<file path="src/rtl/cpu_pkg.sv">
// Shared types and constants for the accumulator-style CPU control path.
// Contents: instruction/data/register-select widths, the 4-bit opcode
// enum, the sequencer state enum and the decoder output bundle.
package cpu_pkg;

  localparam int INSTR_W   = 9;
  localparam int DATA_W    = 8;
  localparam int REG_SEL_W = 3;
  localparam int OPC_W     = 4;

  // Opcodes 4'b1010..4'b1110 are deliberately left out: they decode as NOP.
  typedef enum logic [OPC_W-1:0] {
    OP_LOAD   = 4'b0000,
    OP_STORE  = 4'b0001,
    OP_XOR    = 4'b0010,
    OP_BNE    = 4'b0011,
    OP_ADD    = 4'b0100,
    OP_MOV    = 4'b0101,
    OP_LSHIFT = 4'b0110,
    OP_RSHIFT = 4'b0111,
    OP_LOADI  = 4'b1000,
    OP_PARI   = 4'b1001,
    OP_HALT   = 4'b1111
  } opcode_e;

  typedef enum logic [2:0] {
    ST_IDLE     = 3'd0,
    ST_FETCH    = 3'd1,
    ST_EXEC     = 3'd2,
    ST_MEM_WAIT = 3'd3,
    ST_HALT     = 3'd4
  } state_e;

  // Decoder view of one instruction, independent of sequencer state.
  typedef struct packed {
    logic [OPC_W-1:0] alu_cmd;
    logic             reg_we;
    logic             mem_rd;
    logic             mem_we;
    logic             is_branch;
    logic             is_halt;
    logic             is_load;
  } dec_t;

endpackage

</file>
<file path="src/rtl/ctrl_seq_if.sv">
// Bus between the control sequencer and its neighbours (instruction ROM,
// branch LUT, register file, data memory, ALU).
// master = sequencer side, slave = datapath/memory side.
//   prog_addr_o  PC / ROM address         instr_i        ROM data
//   target_i     branch LUT data          branch_idx_o   LUT index
//   branch_bool_i ALU branch flag         alu_cmd_o      ALU command
//   reg_sel_o    register operand         imm_o          zero-extended immediate
//   reg_we_o / wb_sel_mem_o / mem_rd_o / mem_we_o   write/read strobes
interface ctrl_seq_if #(parameter int PC_W = 10);
  import cpu_pkg::*;

  logic [PC_W-1:0]      prog_addr_o;
  logic [INSTR_W-1:0]   instr_i;
  logic                 branch_bool_i;
  logic [PC_W-1:0]      target_i;
  logic [OPC_W-1:0]     alu_cmd_o;
  logic [REG_SEL_W-1:0] reg_sel_o;
  logic [DATA_W-1:0]    imm_o;
  logic [4:0]           branch_idx_o;
  logic                 reg_we_o;
  logic                 wb_sel_mem_o;
  logic                 mem_rd_o;
  logic                 mem_we_o;

  modport master (
    input  instr_i, branch_bool_i, target_i,
    output prog_addr_o, alu_cmd_o, reg_sel_o, imm_o, branch_idx_o,
           reg_we_o, wb_sel_mem_o, mem_rd_o, mem_we_o
  );

  modport slave (
    output instr_i, branch_bool_i, target_i,
    input  prog_addr_o, alu_cmd_o, reg_sel_o, imm_o, branch_idx_o,
           reg_we_o, wb_sel_mem_o, mem_rd_o, mem_we_o
  );

endinterface

</file>
<file path="src/rtl/ctrl_seq_decode.sv">
// Purely combinational instruction decoder (module ctrl_decode).
// Ports: i_ir  - latched instruction register
//        o_dec - ALU command and raw strobes/flags; the sequencer qualifies
//                them with its state.
module ctrl_decode
  import cpu_pkg::*;
(
  input  logic [INSTR_W-1:0] i_ir,
  output dec_t               o_dec
);

  logic [OPC_W-1:0] w_opc;
  assign w_opc = i_ir[8:5];

  // Opcode to strobe/flag mapping; unlisted opcodes fall through as NOP.
  always_comb begin
    o_dec         = '0;
    o_dec.alu_cmd = w_opc;
    case (w_opc)
      OP_XOR, OP_ADD, OP_MOV, OP_LSHIFT,
      OP_RSHIFT, OP_LOADI, OP_PARI: o_dec.reg_we = 1'b1;
      OP_STORE: o_dec.mem_we = 1'b1;
      OP_LOAD: begin
        o_dec.mem_rd  = 1'b1;
        o_dec.is_load = 1'b1;
      end
      OP_BNE:  o_dec.is_branch = 1'b1;
      OP_HALT: o_dec.is_halt   = 1'b1;
      default: o_dec.reg_we    = 1'b0;
    endcase
  end

endmodule

</file>
<file path="src/rtl/ctrl_seq.sv">
// Multi-cycle control sequencer: fetches 9-bit instructions, holds PC/IR,
// and drives ALU command and register-file / data-memory strobes.
// Ports: clk, rst_n (async active-low), start (1-cycle run pulse),
//        bus (ctrl_seq_if.master: ROM, LUT, ALU, reg file, memory),
//        done_o (registered halt flag), instr_cnt_o (saturating retire count).
// Strobes are decoded from registered state and IR only, so an async reset
// removes them immediately and no write can survive an aborted instruction.
module ctrl_seq
  import cpu_pkg::*;
#(
  parameter int PC_W  = 10,
  parameter int CNT_W = 16
)
(
  input  logic             clk,
  input  logic             rst_n,
  input  logic             start,
  ctrl_seq_if.master       bus,
  output logic             done_o,
  output logic [CNT_W-1:0] instr_cnt_o
);

  state_e             r_state;
  state_e             w_next;
  logic [PC_W-1:0]    r_pc;
  logic [INSTR_W-1:0] r_ir;
  logic [CNT_W-1:0]   r_cnt;
  logic               r_done;
  dec_t               w_dec;
  logic [PC_W-1:0]    w_pc_inc;
  logic [CNT_W-1:0]   w_cnt_sat;
  logic               w_in_exec;
  logic               w_in_mw;

  ctrl_decode u_decode (
    .i_ir  (r_ir),
    .o_dec (w_dec)
  );

  assign w_pc_inc  = r_pc + {{(PC_W-1){1'b0}}, 1'b1};
  assign w_cnt_sat = (&r_cnt) ? r_cnt : (r_cnt + {{(CNT_W-1){1'b0}}, 1'b1});
  assign w_in_exec = (r_state == ST_EXEC);
  assign w_in_mw   = (r_state == ST_MEM_WAIT);

  // State register.
  always_ff @(posedge clk or negedge rst_n) begin
    if (!rst_n) begin
      r_state <= ST_IDLE;
    end else begin
      r_state <= w_next;
    end
  end

  // Next-state logic; start is only honoured in IDLE and HALT.
  always_comb begin
    w_next = r_state;
    case (r_state)
      ST_IDLE:     w_next = start ? ST_FETCH : ST_IDLE;
      ST_FETCH:    w_next = ST_EXEC;
      ST_EXEC: begin
        if (w_dec.is_halt) begin
          w_next = ST_HALT;
        end else if (w_dec.is_load) begin
          w_next = ST_MEM_WAIT;
        end else begin
          w_next = ST_FETCH;
        end
      end
      ST_MEM_WAIT: w_next = ST_FETCH;
      ST_HALT:     w_next = start ? ST_FETCH : ST_HALT;
      default:     w_next = ST_IDLE;
    endcase
  end

  // Output decode; strobes are mutually exclusive because EXEC strobes come
  // from a one-hot opcode decode and MEM_WAIT only raises reg_we.
  always_comb begin
    bus.prog_addr_o  = r_pc;
    bus.reg_sel_o    = r_ir[4:2];
    bus.imm_o        = {3'b000, r_ir[4:0]};
    bus.branch_idx_o = r_ir[4:0];
    bus.alu_cmd_o    = 4'b0000;
    bus.reg_we_o     = 1'b0;
    bus.wb_sel_mem_o = 1'b0;
    bus.mem_rd_o     = 1'b0;
    bus.mem_we_o     = 1'b0;
    if (w_in_exec) begin
      bus.alu_cmd_o = w_dec.alu_cmd;
      bus.reg_we_o  = w_dec.reg_we;
      bus.mem_rd_o  = w_dec.mem_rd;
      bus.mem_we_o  = w_dec.mem_we;
    end else if (w_in_mw) begin
      bus.reg_we_o     = 1'b1;
      bus.wb_sel_mem_o = 1'b1;
    end else begin
      bus.alu_cmd_o = 4'b0000;
    end
  end

  // PC, IR, retire counter and done flag.
  always_ff @(posedge clk or negedge rst_n) begin
    if (!rst_n) begin
      r_pc   <= '0;
      r_ir   <= '0;
      r_cnt  <= '0;
      r_done <= 1'b0;
    end else begin
      case (r_state)
        ST_IDLE, ST_HALT: begin
          if (start) begin
            r_pc   <= '0;
            r_cnt  <= '0;
            r_done <= 1'b0;
          end
        end
        ST_FETCH: r_ir <= bus.instr_i;
        ST_EXEC: begin
          // Loads retire in MEM_WAIT; everything else (halt included) here.
          if (!w_dec.is_load) begin
            r_cnt <= w_cnt_sat;
          end
          if (w_dec.is_branch) begin
            r_pc <= bus.branch_bool_i ? bus.target_i : w_pc_inc;
          end else if (w_dec.is_halt) begin
            r_done <= 1'b1;
          end else if (!w_dec.is_load) begin
            r_pc <= w_pc_inc;
          end
        end
        ST_MEM_WAIT: begin
          r_pc  <= w_pc_inc;
          r_cnt <= w_cnt_sat;
        end
        default: r_done <= 1'b0;
      endcase
    end
  end

  assign done_o      = r_done;
  assign instr_cnt_o = r_cnt;

endmodule

</file>
<file path="src/flat_wrapper.sv">
// flat-port wrapper written by rule: the top's interface ports become plain ports
module ctrl_seq_flat import cpu_pkg::*;
#(
  parameter int PC_W  = 10,
  parameter int CNT_W = 16
)
  (clk, rst_n, start, done_o, instr_cnt_o, bus_instr_i, bus_branch_bool_i, bus_target_i, bus_prog_addr_o, bus_alu_cmd_o, bus_reg_sel_o, bus_imm_o, bus_branch_idx_o, bus_reg_we_o, bus_wb_sel_mem_o, bus_mem_rd_o, bus_mem_we_o);
  ctrl_seq_if #(.PC_W(PC_W)) bus_i ();
  input  logic clk;
  input  logic rst_n;
  input  logic start;
  output logic done_o;
  output logic [CNT_W-1:0] instr_cnt_o;
  input wire logic [$bits(bus_i.instr_i)-1:0] bus_instr_i;
  input wire logic [$bits(bus_i.branch_bool_i)-1:0] bus_branch_bool_i;
  input wire logic [$bits(bus_i.target_i)-1:0] bus_target_i;
  output wire logic [$bits(bus_i.prog_addr_o)-1:0] bus_prog_addr_o;
  output wire logic [$bits(bus_i.alu_cmd_o)-1:0] bus_alu_cmd_o;
  output wire logic [$bits(bus_i.reg_sel_o)-1:0] bus_reg_sel_o;
  output wire logic [$bits(bus_i.imm_o)-1:0] bus_imm_o;
  output wire logic [$bits(bus_i.branch_idx_o)-1:0] bus_branch_idx_o;
  output wire logic [$bits(bus_i.reg_we_o)-1:0] bus_reg_we_o;
  output wire logic [$bits(bus_i.wb_sel_mem_o)-1:0] bus_wb_sel_mem_o;
  output wire logic [$bits(bus_i.mem_rd_o)-1:0] bus_mem_rd_o;
  output wire logic [$bits(bus_i.mem_we_o)-1:0] bus_mem_we_o;
  assign bus_i.instr_i = bus_instr_i;
  assign bus_i.branch_bool_i = bus_branch_bool_i;
  assign bus_i.target_i = bus_target_i;
  assign bus_prog_addr_o = bus_i.prog_addr_o;
  assign bus_alu_cmd_o = bus_i.alu_cmd_o;
  assign bus_reg_sel_o = bus_i.reg_sel_o;
  assign bus_imm_o = bus_i.imm_o;
  assign bus_branch_idx_o = bus_i.branch_idx_o;
  assign bus_reg_we_o = bus_i.reg_we_o;
  assign bus_wb_sel_mem_o = bus_i.wb_sel_mem_o;
  assign bus_mem_rd_o = bus_i.mem_rd_o;
  assign bus_mem_we_o = bus_i.mem_we_o;
  ctrl_seq #(.PC_W(PC_W), .CNT_W(CNT_W)) u_core (.clk(clk), .rst_n(rst_n), .start(start), .bus(bus_i), .done_o(done_o), .instr_cnt_o(instr_cnt_o));
endmodule
</file>
<file path="config.mk">
export PLATFORM = asap7
export DESIGN_NAME = ctrl_seq_flat
export DESIGN_NICKNAME = d
export VERILOG_FILES = /design/src/rtl/cpu_pkg.sv /design/src/rtl/ctrl_seq_if.sv /design/src/rtl/ctrl_seq_decode.sv /design/src/rtl/ctrl_seq.sv /design/src/flat_wrapper.sv
export SDC_FILE = /design/constraint.sdc
export NUM_CORES = 1
export LEC_CHECK = 0
export BUFFER_PORTS_ARGS = -buffer_cell BUFx2_ASAP7_75t_R
export CAP_MARGIN = 10
export CORE_MARGIN = 1.2
export CORE_UTILIZATION = 49
export CORNER = TC
export DETAILED_ROUTE_END_ITERATION = 16
export GPL_ROUTABILITY_DRIVEN = 0
export GPL_TIMING_DRIVEN = 0
export HOLD_SLACK_MARGIN = 8.0
export PLACE_DENSITY = 0.79
export SLEW_MARGIN = 30
export SYNTH_ARGS = -nofsm -noshare
export SYNTH_HDL_FRONTEND = slang
export SYNTH_SLANG_ARGS = --single-unit
</file>
<file path="constraint.sdc">
# times in ps, capacitances in fF
create_clock -name clk -period 280 [get_ports clk]
set_clock_uncertainty 5 [all_clocks]
set_input_delay 14 -clock clk [delete_from_list [all_inputs] [get_ports clk]]
set_output_delay 14 -clock clk [all_outputs]
set_load 1 [all_outputs]
</file>
Yosys cells after proc, flatten, opt, wreduce, memory -nomap -nowiden
Index checks and enable logic that the tools add are counted.

storage, ports and cells
  logic and storage cells = 68
  register bits after elaboration = 39

operators by class
  multiplexer cells = 30
  reduce and logical (&&, ||, !) cells = 10
  equality and inequality tests = 20
  add/sub/neg operators = 2
  bitwise operators = 1

operators by type and width
  kind                                            count
  2-to-1 mux 10 bit                               5
  2-to-1 mux 16 bit                               3
  one-hot mux 16 bit (3 select lines)             1
  one-hot mux 10 bit (3 select lines)             1
  adder 16 x 1 -> 16 bit (second input constant)  1
  == test 4 x 3 -> 1 bit (second input constant)  4
  AND reduction 16 bit                            1
  one-hot mux 3 bit (5 select lines)              1
  2-to-1 mux 1 bit                                14
  == test 4 bit (second input constant)           3
  adder 10 x 1 -> 10 bit (second input constant)  1
  == test 4 x 2 -> 1 bit (second input constant)  2
  inequality test 2 bit (second input constant)   4
  AND reduction 4 bit                             2
  OR reduction 7 bit                              1
  == test 3 x 2 -> 1 bit (second input constant)  2
  2-to-1 mux 3 bit                                2
  inequality test 3 bit (second input constant)   2
  == test 4 x 1 -> 1 bit (second input constant)  1
  logical NOT 4 bit                               1
  2-to-1 mux 4 bit                                1
  OR reduction 2 bit                              2
  == test 3 x 1 -> 1 bit (second input constant)  1
  == test 3 bit (second input constant)           1
  6 further kinds                                 6

Longest topological paths before layout
Gate-level depths: netlist of the first run.

  word-level depth = 6
  gate-level depth with buffers = 8

Cells and area by module
A second synthesis of the first run with hierarchy kept.

second synthesis, totals
  cell total of the unflattened synthesis = 298
  area total of the unflattened synthesis = 37.004 µm²

modules (own cells, without submodules)
  module       area an instance (µm²)  seq. area each (µm²)  instances  cells an instance
  ctrl_seq     35.663                  14.784                1          282
  ctrl_decode  1.341                   0.000                 1          16

Least setup slack after synthesis of the first run
OpenSTA, ideal clock, no wires.

  kind = flip-flop to flip-flop
  from = register u_core.r_cnt[0], in the netlist u_core.instr_cnt_o[0]
  to = register u_core.r_cnt[11], in the netlist u_core.instr_cnt_o[11]
  path buffers = 2
  arrival = 291.8 ps
  cell stages (with the launch flop) = 9
  library setup time = 20.6 ps
  period minus slack after synthesis = 317.4 ps
  setup slack = -37.4 ps
  cell sequence = DFFASRHQNx1 > OR4x1 > BUFx6f > OR3x1 > BUFx6f > NOR3x1 > OA21x2 > AO21x1 > OA211x2

on the way
  cells in the longest elaborated chain, start to end = 4

ends and longest elaborated chain
  element                                                                RTL line         source
  start: declaration                                                     ctrl_seq.sv:27   logic [CNT_W-1:0] r_cnt;
  start signal: assignment                                               ctrl_seq.sv:120  r_cnt <= w_cnt_sat;
  start signal: assignment                                               ctrl_seq.sv:132  r_cnt <= w_cnt_sat;
  adder 16 x 1 -> 16 bit / AND reduction 16 bit (equally long branches)  ctrl_seq.sv:41   assign w_cnt_sat = (&r_cnt) ? r_cnt : (r_cnt + {{(CNT_W-1){1'b0}}, 1'b1});
  2-to-1 mux 16 bit (*)                                                  ctrl_seq.sv:41
  2-to-1 mux 16 bit                                                      ctrl_seq.sv:119  if (!w_dec.is_load) begin
  one-hot mux 16 bit (3 select lines) (*)                                ctrl_seq.sv:108  case (r_state)

Every way passes the cells marked *; elsewhere a longest branch is shown, timed or not. The select of a mux whose other input is x is not followed.
A chain may end at the register's enable or synchronous reset.

Final worst setup path of the first run
  from = register u_core.r_cnt[0], in the netlist u_core.instr_cnt_o[0]
  to = register u_core.r_cnt[3], in the netlist u_core.instr_cnt_o[3]

Same word-level chain as after synthesis.

==> reports/metrics.cfg, run 1 <==
[finish]
area_delta_synth_final_pct = 51.3
layout.nets = 512
final_cell_area_um2 = 54.1
fillers = 366
antenna_cells = 0
stdcell_count = 552
drive_gt1_share_pct = 50.8
multi_input_area_um2 = 17.6
ff_latch_area_um2 = 14.8

[clock_tree]
cts_made_buffers = 5
cts_tree = built
clkTransAtPathRegs_ps = 40
clk_latency_ps = 55
htreeDepth = 2
cts_max_path_buffers = 2
cts_sinks = 39
root_buffer = BUFx2

[synth]
synth_seq_cells = 39
synth_area_leaders = DFFASRHQNx1 41%, AO21x1 7.3%, NOR2x1 5.6%, INVx1 5.3%, AO32x1 4.6%
synth.distinct_cells = 34
syn_inst = 280
yosysSeqAreaShare_pct = 41.4
ys.warnings.count = 1
yosysTopAreaCell = DFFASRHQNx1
synth_most_common_cell = INVx1
synth_common_cells = 43 x INVx1, 39 x DFFASRHQNx1, 30 x AO21x1
async_flop_share_pct = 100
avgSynthCellArea_um2 = 0.128
synthFlopType = DFFASRHQNx1
synth_top_area_share_pct = 41.4
synth_area_um2 = 35.8

[worst_setup_path]
crit_start = u_core.instr_cnt_o[0]
worstPathCellList = OR4x1 -> OR3x1 -> BUFx6f -> OR3x2 -> AND2x4 -> AND4x1 -> AO21x2
worst_path_largest_cell_delay_ps = 70
crit_type = flip-flop to flip-flop
crit_family = simple AND/OR/NAND/NOR gates
cp.required_ps = 327
path_buf_inv = 1
cp-end-kind = flip-flop
r2r_start = u_core.instr_cnt_o[0]
arrival_ps = 349
cp_max_fo = 7
critPathLaunchType = flip-flop
slowest_stage = DFFASRHQNx1

[global_route]
grt-ovfl-total = 0
grt_pass1_vias = 3171
track_usage_pct = 8.99
grt_max_degree = 40
grt_pass1_wl_um = 1440

[drt]
drc = 0
final_antenna_net_count = 0
first_pass_iters = 3
initialDrtViolationCount = 78
vias_per_cell = 6.35
wl_per_cell_um = 1.73
via_count = 3506
routed_wl_um = 954

[sta]
timing.final.crit_period_ps = 302
worst_slew_pin_slew_ps = 182
setup_slack_ps = -22.4
timing.final.crit_share_pct = 108
fin_tns_setup_ps = -332
finalMaxSlewViolations = 0
setup_viol = 24
hold_viol = 0
maxSlewHeadroom_pct = 43.1
fmax_ghz = 3.31
rsz0062_at_grt = yes

[floorplan]
die_area_um2 = 120
initial_core_util_pct = 50.4
fp-row-count = 31
die_w_um = 10.9
core_um2 = 71.0
ios = 74
die_h_um = 10.9

[run]
max-cap-violations = 0

[worst_hold_path]
hold_path.class = input pin to async pin

[run_status]
status = finished, violations left
violations = negative setup slack

[power_and_ir_drop]
p_leak_nw = 47.0
report.power.total_uw = 903
ir_worst_vdd_v = 0.00534
p_per_area_nw_per_um2 = 16700

[place]
pre_cts_ws_ps = -49.4
placed_cells = 452
dp_hpwl_um = 579
placed_cell_area_um2 = 44.6
port_buffers = 70

[where the power goes]
part	total [mW]	leakage, nW	internal [mW]	switching (mW)
combinational	0.602	40.1	0.311	0.291
clock	0.104	0.964	0.0465	0.0579
sequential	0.197	5.91	0.171	0.0257
[kinds of logic (layout without fill, tap and decap cells)]
| kind of cell | count (synthesis) | in the layout | synth area share, % |
|---|---|---|---|
| flops | 39 | 39 | 41.4 |
| simple gates | 87 | 87 | 22.9 |
| compound gates | 81 | 82 | 23.5 |
| other cells | 2 | 42 | 0.245 |
| buf+inv | 71 | 240 | 12.0 |
[metrics by stage]
step                utilization [%]  hold slack (ps)
detailed placement             62.8             33.8
global placement               62.8             33.7
finish                         76.2             8.18
CTS                            73.2             8.73
floorplan                         -            -12.2
global route                   76.2             8.63
[tightest hold or removal path, stage by stage]
cell and delay (ps):
BUFx2 13, BUFx2 16, BUFx2 72
[final cells by class]
cell class                 instances  share of cell area, %
inverter                          44                   3.72
sequential                        39                   27.3
buffer                            25                   4.23
tie                               42                   3.40
multi-input combinational        169                   32.5
tap                               62                   3.34
timing repair buffer             163                   24.0
clock buffer                       7                   1.37
clock inverter                     1                  0.135
[registers in the layout, indices dropped and copies added, names as in the netlist]
name                    cells
u_core.r_ir                 9
u_core.instr_cnt_o         16
u_core.done_o               1
u_core.r_state              3
u_core.bus.prog_addr_o     10
[worst paths after layout]
| path | endpoint | cells past startpoint | slack, ps |
|---|---|---|---|
| worst max-delay path | u_core.instr_cnt_o[3] | 7 | -22 |
| worst min-delay path | u_core.bus.prog_addr_o[4] | 3 | 8 |
| worst max register to register | u_core.instr_cnt_o[3] | 7 | -22 |
| worst min register to register | u_core.bus.prog_addr_o[9] | 1 | 52 |
| max in group asynchronous | u_core.instr_cnt_o[8] | 3 | 215 |
| min in group clk | u_core.bus.prog_addr_o[6] | 4 | 10 |
[cells in the final DEF (no fill, tap or decap), drive strengths merged, types with 3 or more instances in the layout]
| cell type | count |
|---|---|
| AND2 | 6 |
| AND3 | 9 |
| AND4 | 4 |
| AO21 | 33 |
| AO32 | 14 |
| AOI21 | 4 |
| BUF | 195 |
| DFFASRHQN | 39 |
| INV | 45 |
| NAND2 | 14 |
| NOR2 | 23 |
| OA21 | 16 |
| OA211 | 3 |
| OAI21 | 9 |
| OR2 | 7 |
| OR3 | 11 |
| OR4 | 10 |
| TIEHI | 39 |
| TIELO | 3 |
[layer usage]
metal / vias up / track usage [%] / wire [µm]
M5: 0 / 2.84 / 48
M3: 315 / 19.1 / 496
M7: - / 0 / 0
M2: 1821 / 19.1 / 295
M1: 1313 / - / -
M6: 0 / 0 / 0
M4: 57 / 2.58 / 114
[what timing repair did]
item / 4_1_cts / 5_1_grt
setup buffers: 27 / 17
hold buffers: 48 / 1
pin swaps: 13 / 18
resized for setup: 10 / 14
setup endpoints to repair: 29 / 31
hold endpoints to repair: 62 / 1
cloned: 2 / 0
Note: power is estimated with default switching activity, not from simulation.
==> run 2: changes to the inputs <==
--- a/config.mk
+++ b/config.mk
@@ -14,8 +14,11 @@
 export GPL_ROUTABILITY_DRIVEN = 0
 export GPL_TIMING_DRIVEN = 0
 export HOLD_SLACK_MARGIN = 8.0
-export PLACE_DENSITY = 0.79
-export SLEW_MARGIN = 30
+export PLACE_DENSITY = 0.78
+export SETUP_SLACK_MARGIN = 10.0
+export SLEW_MARGIN = 20
 export SYNTH_ARGS = -nofsm -noshare
 export SYNTH_HDL_FRONTEND = slang
+export SYNTH_HIERARCHICAL = 1
+export SYNTH_MINIMUM_KEEP_SIZE = 0
 export SYNTH_SLANG_ARGS = --single-unit
==> run 2 against run 1 <==
The flow still finishes with violations (negative setup slack). First-iteration DRC count increased by 2.6%. Clock power fell by 4%. Utilization down 1.6 points. Final cell count increased by 1.3%. Die area grew 2.7%. Worst hold slack improved by 5.4 ps. Critical endpoint is now u_core/instr_cnt_o[3]. Largest cell class unchanged. Largest power group unchanged.
==> reports/metrics.cfg, run 2 <==
[finish]
layout_common_cells = 143 x BUFx2, 42 x INVx1, 39 x DFFASRHQNx1, 39 x TIEHIx1, 36 x BUFx3
area_delta_synth_final_pct = 45.9
layout.nets = 519  ; +1.4%
final_common_cell = BUFx2
drive_gt1_share_pct = 48.5  ; -2.3 points
antenna_cells = 0  ; unchanged
largest_reg_flops = 16  ; unchanged
post-route-util_pct = 74.7  ; -1.6 points

[synth]
yosysTopAreaCell = DFFASRHQNx1
avgSynthCellArea_um2 = 0.124  ; -2.7%
synth_seq_cells = 39  ; unchanged
synth_most_common_cell = INVx1
synth_top_area_share_pct = 40.0  ; -1.4 points
synth.distinct_cells = 30  ; -12%
async_flop_share_pct = 100  ; unchanged
syn_inst = 298  ; +6.4%
synthFlopType = DFFASRHQNx1
yosysSeqAreaShare_pct = 40.0  ; -1.4 points
synth_area_leaders = DFFASRHQNx1 40%, BUFx2 6.5%, AO21x1 5.7%, INVx1 5.7%, NOR2x1 4.7%
ys.warnings.count = 34  ; +33
synth_common_cells = 48 x INVx1, 39 x DFFASRHQNx1, 33 x BUFx2
synth_area_um2 = 37.0  ; +3.5%

[sta]
timing.final.crit_period_ps = 307  ; +5.06 ps
worst_slew_pin_slew_ps = 175  ; -7.40 ps
hold_viol = 0  ; unchanged
maxSlewHeadroom_pct = 45.4  ; +2.3 points
timing.final.crit_share_pct = 110  ; +1.8 points
setup_slack_ps = -27.5  ; -5.06 ps
rsz0062_at_grt = yes
fin_tns_setup_ps = -279  ; +53.0 ps
setup_viol = 22  ; -8.3%
finalMaxSlewViolations = 0  ; unchanged
fmax_ghz = 3.25  ; -1.6%

[power_and_ir_drop]
p_leak_nw = 45.3  ; -3.6%
p_per_area_nw_per_um2 = 16700  ; +0.20%
ir_worst_vdd_v = 0.00520  ; -2.7%

[worst_setup_path]
critPathLaunchType = flip-flop
crit_type = flip-flop to flip-flop
cp.required_ps = 312  ; -15 ps
cp-end-kind = flip-flop
cp_max_fo = 6  ; -1
arrival_ps = 339  ; -10 ps

[drt]
vias_per_cell = 6.20  ; -2.4%
routed_wl_um = 928  ; -2.7%
initialDrtViolationCount = 80  ; +2.6%
via_count = 3464  ; -1.2%
first_pass_iters = 4  ; +1
wl_per_cell_um = 1.66  ; -3.9%
drc = 0  ; unchanged
final_antenna_net_count = 0  ; unchanged

[floorplan]
initial_core_util_pct = 51.2  ; +0.79 points
die_h_um = 11.1  ; +1.4%
fp-row-count = 31  ; unchanged
ios = 74  ; unchanged
die_area_um2 = 123  ; +2.7%
core_um2 = 72.3  ; +1.9%
die_w_um = 11.1  ; +1.4%

[run_status]
violations = negative setup slack
status = finished, violations left

[place]
pre_cts_ws_ps = -59.0  ; -9.59 ps
port_buffers = 70  ; unchanged
dp_hpwl_um = 622  ; +7.4%

[clock_tree]
cts_tree = built
cts_sinks = 39  ; unchanged
cts_max_path_buffers = 2  ; unchanged
cts_made_buffers = 5  ; unchanged
htreeDepth = 2  ; unchanged
clk_latency_ps = 54  ; about the same
root_buffer = BUFx2
clkTransAtPathRegs_ps = 36  ; -4 ps

[run]
max-cap-violations = 0  ; unchanged

[global_route]
track_usage_pct = 9.15  ; +0.16 points
grt_pass1_wl_um = 1490  ; +3.1%
grt-ovfl-total = 0  ; unchanged
grt_max_degree = 40  ; unchanged
grt_pass1_vias = 3241  ; +2.2%

[worst_hold_path]
hold_path.class = input pin to async pin

-- run 2: changes by cell type in the layout (fill, tap and decap cells not counted), moves of 4 or more --
cell,previous run,this run
AND2x2,2,9
AND2x4,4,0
AO21x1,30,22
AO22x1,0,7
BUFx2,139,143
BUFx3,40,36
INVx2,2,9
NAND2x2,4,0
OA21x2,16,7
OR3x1,10,16
OR4x1,6,11
-- run 2: worst max-delay path, cell delays in order (launching register included) --
cell	delay (ps)
DFFASRHQNx1	69
OR4x2	56
OR4x1	41
BUFx6f	21
OR3x2	41
OA211x2	42
OAI21x1	12
-- run 2: kinds of logic after synthesis --
group	after synthesis	share of synthesized area, %
AOI/OAI and AO/OA	79	23.6
other	2	0.236
and+or+nand+nor	93	23.2
DFF	39	40.0
buffers and inverters	85	13.0
-- run 2: final timing paths --
kind	startpoint	endpoint	slack, ps	cells past startpoint
worst min register to register	u_core/instr_cnt_o[15]	u_core/instr_cnt_o[15]	53	1
worst max-delay path	u_core/instr_cnt_o[0]	u_core/instr_cnt_o[3]	-27	6
max in group asynchronous	rst_n	u_core/done_o	219	3
worst max register to register	u_core/instr_cnt_o[0]	u_core/instr_cnt_o[3]	-27	6
min in group clk	start	u_core/r_state[0]	18	4
worst min-delay path	rst_n	u_core/instr_cnt_o[1]	14	3
-- run 2: layout make-up --
cell class              count  area, µm²
clock buffers               8      0.787
fillers                   377       18.3
tie cells                  42       1.84
multi-input cells         173       17.7
inverters                  51       2.36
well taps                  62       1.81
plain buffers              33       2.89
repair buffers            151       11.8
flip-flops and latches     39       14.8
-- run 2: repair_timing --
item                                   CTS  global route
pin swaps                               23             5
cloned                                   1             0
hold buffers                            46             2
gates resized for setup                 16             4
setup buffers                           29             4
setup endpoints to repair               40            40
endpoints found under the hold margin   61             2
-- run 2: where the power goes --
part           leakage, nW  internal [mW]  switching [mW]
sequential            5.93          0.173          0.0264
combinational         38.5          0.305           0.299
clock                0.887         0.0455          0.0542
-- run 2: metrics by stage --
step	instance area, µm²	hold slack [ps]	power, mW	cells
2_1_floorplan	39.3	-12.2	0.597	338
3_3_place_gp	46.2	33.5	0.699	470
3_5_place_dp	46.2	33.7	0.707	470
4_1_cts	53.4	8.59	0.882	554
5_1_grt	54.0	14.2	0.939	559
6_report	54.0	13.6	0.903	559
-- run 2: metal layers --
metal	global-route usage, %	part of all wire [%]	wire, µm	vias up
M7	0	0	0	-
M1	-	-	-	1353
M6	0	0	0	0
M4	3.89	13	116	41
M2	19.1	34	316	1841
M3	19.0	50	464	229
M5	2.50	3.1	29	0
